[src/rtl/stack_op_sequencer.sv]
// Purpose: sequences stack instructions (PUSH/POP/PEEK/DUP/SWAP/CLEAR) onto a single-port sync-read RAM.
// Latency: done at c1 (NOP/CLEAR/error), c2 (PUSH), c3 (POP/PEEK/DUP), c5 (SWAP); one op per latency+1 cycles.
// Backpressure: op_ready is high only in IDLE; op_valid while busy is ignored and must be held by the requester.
//
// Ports:
//   clk, rst                      clock and synchronous active-high reset
//   op_valid/op_ready/op_code/op_data   instruction handshake, opcode and PUSH operand
//   done/result/err               one-cycle completion pulse, result (0 when not done), reject flag
//   count/full/empty              stack occupancy status
//   mem_en/mem_we/mem_addr/mem_wdata/mem_rdata   RAM port (read data valid one cycle after the strobe)
module stack_op_sequencer #(
    parameter int DATA_W = 8,
    parameter int DEPTH  = 16,
    parameter int ADDR_W = $clog2(DEPTH)
) (
    input  logic              clk,
    input  logic              rst,
    input  logic              op_valid,
    output logic              op_ready,
    input  logic [2:0]        op_code,
    input  logic [DATA_W-1:0] op_data,
    output logic              done,
    output logic [DATA_W-1:0] result,
    output logic              err,
    output logic [ADDR_W:0]   count,
    output logic              full,
    output logic              empty,
    output logic              mem_en,
    output logic              mem_we,
    output logic [ADDR_W-1:0] mem_addr,
    output logic [DATA_W-1:0] mem_wdata,
    input  logic [DATA_W-1:0] mem_rdata
);

    localparam logic [2:0] S_IDLE = 3'd0;
    localparam logic [2:0] S_RD1  = 3'd1;
    localparam logic [2:0] S_RD2  = 3'd2;
    localparam logic [2:0] S_WR1  = 3'd3;
    localparam logic [2:0] S_WR2  = 3'd4;
    localparam logic [2:0] S_FIN  = 3'd5;

    localparam logic [2:0] OP_NOP   = 3'd0;
    localparam logic [2:0] OP_PUSH  = 3'd1;
    localparam logic [2:0] OP_POP   = 3'd2;
    localparam logic [2:0] OP_PEEK  = 3'd3;
    localparam logic [2:0] OP_DUP   = 3'd4;
    localparam logic [2:0] OP_SWAP  = 3'd5;
    localparam logic [2:0] OP_CLEAR = 3'd6;

    logic [2:0]        state_q, state_d;
    logic [ADDR_W:0]   count_q, count_d;
    logic [2:0]        op_q, op_d;
    logic [DATA_W-1:0] a_q, a_d;     // PUSH operand, popped/peeked/duplicated word, or SWAP word A
    logic [DATA_W-1:0] b_q, b_d;     // SWAP word B (the new top)
    logic              err_q, err_d;

    logic              is_full, is_empty, lt_two;
    logic [ADDR_W-1:0] addr_top, addr_below, addr_next;

    assign is_full  = (count_q == (ADDR_W+1)'(DEPTH));
    assign is_empty = (count_q == '0);
    assign lt_two   = (count_q < (ADDR_W+1)'(2));

    // Low address bits are enough: an access at 'count' only happens when not full,
    // and accesses below the top only happen when enough entries exist.
    assign addr_next  = count_q[ADDR_W-1:0];
    assign addr_top   = count_q[ADDR_W-1:0] - ADDR_W'(1);
    assign addr_below = count_q[ADDR_W-1:0] - ADDR_W'(2);

    // Next-state and datapath
    always_comb begin
        state_d = state_q;
        count_d = count_q;
        op_d    = op_q;
        a_d     = a_q;
        b_d     = b_q;
        err_d   = err_q;
        case (state_q)
            S_IDLE: begin
                if (op_valid) begin
                    op_d  = op_code;
                    a_d   = op_data;
                    err_d = 1'b0;
                    case (op_code)
                        OP_NOP:   state_d = S_FIN;
                        OP_PUSH:  if (is_full) err_d = 1'b1; else state_d = S_WR1;
                        OP_POP,
                        OP_PEEK:  if (is_empty) err_d = 1'b1; else state_d = S_RD1;
                        OP_DUP:   if (is_empty || is_full) err_d = 1'b1; else state_d = S_RD1;
                        OP_SWAP:  if (lt_two) err_d = 1'b1; else state_d = S_RD1;
                        OP_CLEAR: begin
                            count_d = '0;
                            state_d = S_FIN;
                        end
                        default:  err_d = 1'b1;
                    endcase
                    // Rejected instructions skip all RAM cycles
                    if (err_d) begin
                        state_d = S_FIN;
                    end
                end
            end
            S_RD1: begin
                // POP's only RAM cycle is this read, so the decrement closes here
                if (op_q == OP_POP) begin
                    count_d = count_q - (ADDR_W+1)'(1);
                end
                state_d = (op_q == OP_DUP) ? S_WR1 : S_RD2;
            end
            S_RD2: begin
                // Top word arrives now: POP/PEEK result, or SWAP word A
                a_d     = mem_rdata;
                state_d = (op_q == OP_SWAP) ? S_WR1 : S_FIN;
            end
            S_WR1: begin
                if (op_q == OP_PUSH || op_q == OP_DUP) begin
                    count_d = count_q + (ADDR_W+1)'(1);
                end
                if (op_q == OP_DUP) begin
                    a_d = mem_rdata;
                end
                if (op_q == OP_SWAP) begin
                    b_d = mem_rdata;
                end
                state_d = (op_q == OP_SWAP) ? S_WR2 : S_FIN;
            end
            S_WR2:   state_d = S_FIN;
            S_FIN:   state_d = S_IDLE;
            default: state_d = S_IDLE;
        endcase
    end

    // RAM port decode, zero outside access cycles
    always_comb begin
        mem_en    = 1'b0;
        mem_we    = 1'b0;
        mem_addr  = '0;
        mem_wdata = '0;
        case (state_q)
            S_RD1: begin
                mem_en   = 1'b1;
                mem_addr = addr_top;
            end
            S_RD2: begin
                if (op_q == OP_SWAP) begin
                    mem_en   = 1'b1;
                    mem_addr = addr_below;
                end
            end
            S_WR1: begin
                mem_en    = 1'b1;
                mem_we    = 1'b1;
                mem_addr  = (op_q == OP_SWAP) ? addr_top : addr_next;
                mem_wdata = (op_q == OP_PUSH) ? a_q : mem_rdata;
            end
            S_WR2: begin
                mem_en    = 1'b1;
                mem_we    = 1'b1;
                mem_addr  = addr_below;
                mem_wdata = a_q;
            end
            default: ;
        endcase
    end

    // Completion and status outputs
    always_comb begin
        done   = (state_q == S_FIN);
        err    = done & err_q;
        result = '0;
        if (done && !err_q) begin
            case (op_q)
                OP_PUSH, OP_POP, OP_PEEK, OP_DUP: result = a_q;
                OP_SWAP:                          result = b_q;
                default:                          result = '0;
            endcase
        end
    end

    assign op_ready = (state_q == S_IDLE);
    assign count    = count_q;
    assign full     = is_full;
    assign empty    = is_empty;

    always_ff @(posedge clk) begin
        if (rst) begin
            state_q <= S_IDLE;
            count_q <= '0;
            op_q    <= OP_NOP;
            a_q     <= '0;
            b_q     <= '0;
            err_q   <= 1'b0;
        end else begin
            state_q <= state_d;
            count_q <= count_d;
            op_q    <= op_d;
            a_q     <= a_d;
            b_q     <= b_d;
            err_q   <= err_d;
        end
    end

endmodule

[config.mk]
export PLATFORM = ihp-sg13g2
export DESIGN_NAME = stack_op_sequencer
export DESIGN_NICKNAME = d
export VERILOG_FILES = /design/src/rtl/stack_op_sequencer.sv
export SDC_FILE = /design/constraint.sdc
export NUM_CORES = 1
export LEC_CHECK = 0
export BUFFER_PORTS_ARGS = -buffer_cell sg13g2_buf_2
export CORE_ASPECT_RATIO = 1.75
export CORE_MARGIN = 22
export CORE_UTILIZATION = 51
export CTS_CLUSTER_DIAMETER = 50
export DETAILED_ROUTE_END_ITERATION = 8
export PLACE_DENSITY = 0.8
export SKIP_CTS_REPAIR_TIMING = 1
export SLEW_MARGIN = 0
export SYNTH_ARGS = -nofsm -noshare
export SYNTH_HDL_FRONTEND = slang
export SYNTH_SLANG_ARGS = --single-unit
[constraint.sdc]
create_clock -name clk -period 1 [get_ports clk]
set_input_delay 0.15 -clock clk [delete_from_list [all_inputs] [get_ports clk]]
set_output_delay 0.15 -clock clk [all_outputs]
set_load 0.01 [all_outputs]
==> results.md <==
* Run status: finished, violations left
* Failing checks: setup timing
* Number of diodes at 0
* Number of cell instances on the worst register-to-register path at 8
* Dominant synthesized flop cell: sg13g2_dfrbpq_1
* Sw Share at 31.0%
* DRC violation total after the first TritonRoute iteration at 268
* Final clock skew at 0.00257 ns
* Core area at 7930 µm²
* Count of synthesis-stage warnings from yosys at 1
* Vias at 2719
* Count of unresolved DRC violations after routing at 0
* Worst setup startpoint: op_q[1]$_SDFFE_PP0P_
* Sequential cell area at 1390 µm²
* Max-cap violations at 0
* Post-route total power at 4.09 mW
* Number of setup violations in the final report at 43
* Uppermost routed layer: Metal4
* Final Net Count at 484
* Cell types with the largest area share after synthesis: sg13g2_dfrbpq_1 33%, sg13g2_mux2_1 8.4%, sg13g2_o21ai_1 6.8%
* Start point of the worst hold path: rst
* CTS tree: built
* Time the final worst path needs with I/O delays and setup at 1.27 ns
* Capture point of the worst reg-to-reg path: b_q[7]$_SDFFE_PP0P_
* Worst Slack Setup Final at -0.268 ns
* Most frequent cells in the layout: 77 x sg13g2_buf_2, 60 x sg13g2_buf_1, 31 x sg13g2_o21ai_1
* Number of antenna violations at the first check in global routing at 0
* Cell count of the worst hold path at 2
* Count of different cell masters after synthesis at 34
* Horiz. Die Dim at 112 µm
* Area of the die at 18200 µm²
* Critical path startpoint category: flip-flop
* Number of max-fanout violations in the final report at 0
* Combinational share of power at 44.3%
* Post-DP HPWL at 8.52 mm
* Layout overhead on the synthesized area at 40.0%
* Total power density per cell area at 711 nW/µm²
* Final slew viol count at 0
* Vias in the first global route at 2450
* Rows at 31
* Starting utilization of the core area at 51.8%
* Die Height at 163 µm
* Clock slew at the register clock pins of the worst setup and hold paths at 0.06 ns
* Num ports at 54
* Vias per std cell at 5.87
* End point of the worst hold path: a_q[3]$_SDFFE_PP0P_
* Sequential cell area fraction in the yosys report at 33.4%
* Routed wire length on Metal4 at 1.05 mm
* Register share of total power at 43.9%
* Worst reg2reg startpoint: state_q[2]$_SDFFE_PP0P_
* Number of H-tree branching levels at 2
* Hold Fails Final Rpt at 0
* Total detailed-routing wirelength at 10.9 mm
* Worst reg2reg setup slack at -0.13 ns
* 1st-pass router iterations at 4
* Number of cells produced by synthesis at 297
* Leading cell type in the layout, fill and taps excluded: sg13g2_buf_2
* Port bufs at 53
* Synthesis-stage register bit count at 28
* Worst-path maximum fanout at 5
* Transition time at the pin with the least slew margin at 0.203 ns
* Clock buffer depth at 2
* Routability congestion estimate from global placement at 0.550
* Source-to-sink clock delay at the later pin of the worst-skew pair at 0.20 ns
* Clock group share of total power at 11.8%
* Metal2 wire length at 5.99 mm
* Number of tap cells inserted at 0
* Overflow left after global routing at 0
* Area of all placed cells without fillers at 5760 µm²
* Global-route wire length before repair at 15.8 mm
* Final Cycle Share at 127%
* Synth top area share at 33.4%
* Pin count of the biggest net entering global routing at 9
* Average routed wire per standard cell at 23.6 µm
* Amount of wire on Metal3 after detailed routing at 3.90 mm
* Proportion of layout cells with a drive suffix above 1 at 32.0%
* Leakage power of the design at 174 nW
* Unrepaired setup endpoints after global routing: yes
* Min-Delay Path Class: input pin to flip-flop
* Sinks on the clock net at 28
* Normalized max-slew margin at 91.9%
* Crit Path Category: flip-flop to output port
* Top cell type by total area after synthesis: sg13g2_dfrbpq_1
* Multi-input logic area at 2480 µm²
* Worst Path Required at 0.85 ns
* Count of fill cells added during filler insertion at 392
* Root cell of the clock tree: sg13g2_buf_4
* Tot GR Track Use at 8.02%
* TritonCTS Buffers at 5
* Synthesized area divided by synthesized cell count at 13.8 µm²
* Remaining number of nets flagged by the antenna check after routing at 0
* Cell area after placement at 5210 µm²
* Maximum clock rate at 789 MHz
* Internal Pwr Total at 2.82 mW
* Arrival time reported for the critical path endpoint at 1.12 ns
* Cell area after synthesis at 4110 µm²
* Element type at the critical path end: output port
* Power spent charging and discharging nets at 1.27 mW
* Worst vdd rail ir drop at 10200 µV
==> power groups by stage <==
| stage | clock network (mW) | logic, mW | registers [mW] |
|---|---|---|---|
| 2_1_floorplan | 0 | 0.980 | 1.78 |
| 3_3_place_gp | 0 | 1.54 | 1.80 |
| 3_5_place_dp | 0 | 1.57 | 1.80 |
| 4_1_cts | 0.492 | 1.57 | 1.78 |
| 5_1_grt | 0.541 | 1.96 | 1.81 |
| 6_report | 0.482 | 1.81 | 1.80 |
==> worst max-delay path: stages (launching register included) <==
cell             delay (ns)
sg13g2_dfrbpq_2        0.21
sg13g2_nand3b_1        0.11
sg13g2_buf_4           0.11
sg13g2_buf_8           0.08
sg13g2_nor2_2          0.04
sg13g2_o21ai_1         0.09
sg13g2_a221oi_1        0.15
sg13g2_buf_2           0.12
==> cells by family (layout without fill, tap and decap cells) <==
kind of cell / count (synthesis) / count (layout) / synth area share, %
AOI/OAI and AO/OA: 87 / 87 / 21.0
DFF: 28 / 28 / 33.4
and+or+nand+nor: 125 / 125 / 27.5
muxes: 19 / 19 / 8.39
xor gates and xnor gates: 1 / 1 / 0.353
buffers and inverters: 36 / 175 / 9.14
other: 1 / 28 / 0.177
==> cell usage after synthesis (3+ instances only) <==
library cell	n
sg13g2_nand3b_1	7
sg13g2_and2_1	13
sg13g2_buf_1	5
sg13g2_mux2_1	19
sg13g2_nand2b_1	5
sg13g2_nand2_1	30
sg13g2_nor3_1	7
sg13g2_a21o_1	4
sg13g2_buf_8	7
sg13g2_nand3_1	6
sg13g2_a221oi_1	3
sg13g2_nor2_1	24
sg13g2_a21oi_1	26
sg13g2_inv_1	15
sg13g2_or2_1	3
sg13g2_dfrbpq_1	28
sg13g2_buf_2	7
sg13g2_nor2b_2	3
sg13g2_a22oi_1	22
sg13g2_o21ai_1	31
sg13g2_nor2b_1	13
==> cell type report <==
cell class              instances  share of cell area [%]
repair buffers                152                    26.1
inverters                      15                    1.51
tie cells                      28                    3.53
multi-input cells             232                    43.1
clock buffers                   8                    1.64
flip-flops and latches         28                    24.1
==> worst max-delay path by stage <==
| stage | end | slack (ns) |
|---|---|---|
| finish | mem_addr[3] | -0.27 |
| global route | mem_wdata[2] | -0.36 |
| CTS | mem_wdata[3] | -0.33 |
| detailed placement | state_q[2]$_SDFFE_PP0P_ | -0.12 |
| global placement | state_q[2]$_SDFFE_PP0P_ | -0.09 |
| floorplan | count[4]$_SDFFE_PP0P_ | 0.002 |
==> metrics by stage <==
stage | utilization, % | setup WS [ns] | cells | hold WS (ns) | setup TNS (ns)
2_1_floorplan | - | 0.00197 | 324 | 0.256 | 0
3_3_place_gp | 65.7 | -0.0861 | 438 | 0.295 | -1.44
3_5_place_dp | 65.7 | -0.125 | 438 | 0.302 | -2.03
4_1_cts | 66.9 | -0.334 | 446 | 0.0950 | -8.71
5_1_grt | 72.6 | -0.361 | 463 | 0.0902 | -10.04
6_report | 72.6 | -0.268 | 463 | 0.103 | -6.53
==> sequential cells by signal, summed over array words and instances (netlist names) <==
name	flops
op_q	3
err_q	1
state_q	3
count	5
a_q	8
b_q	8
==> per-layer routing <==
metal | global-route usage [%] | up-vias
Metal3 | 10.3 | 137
Metal1 | - | 1370
Metal2 | 22.5 | 1212
Metal5 | 0 | -
Metal4 | 1.04 | 0
Note: power is estimated with default switching activity, not from simulation.
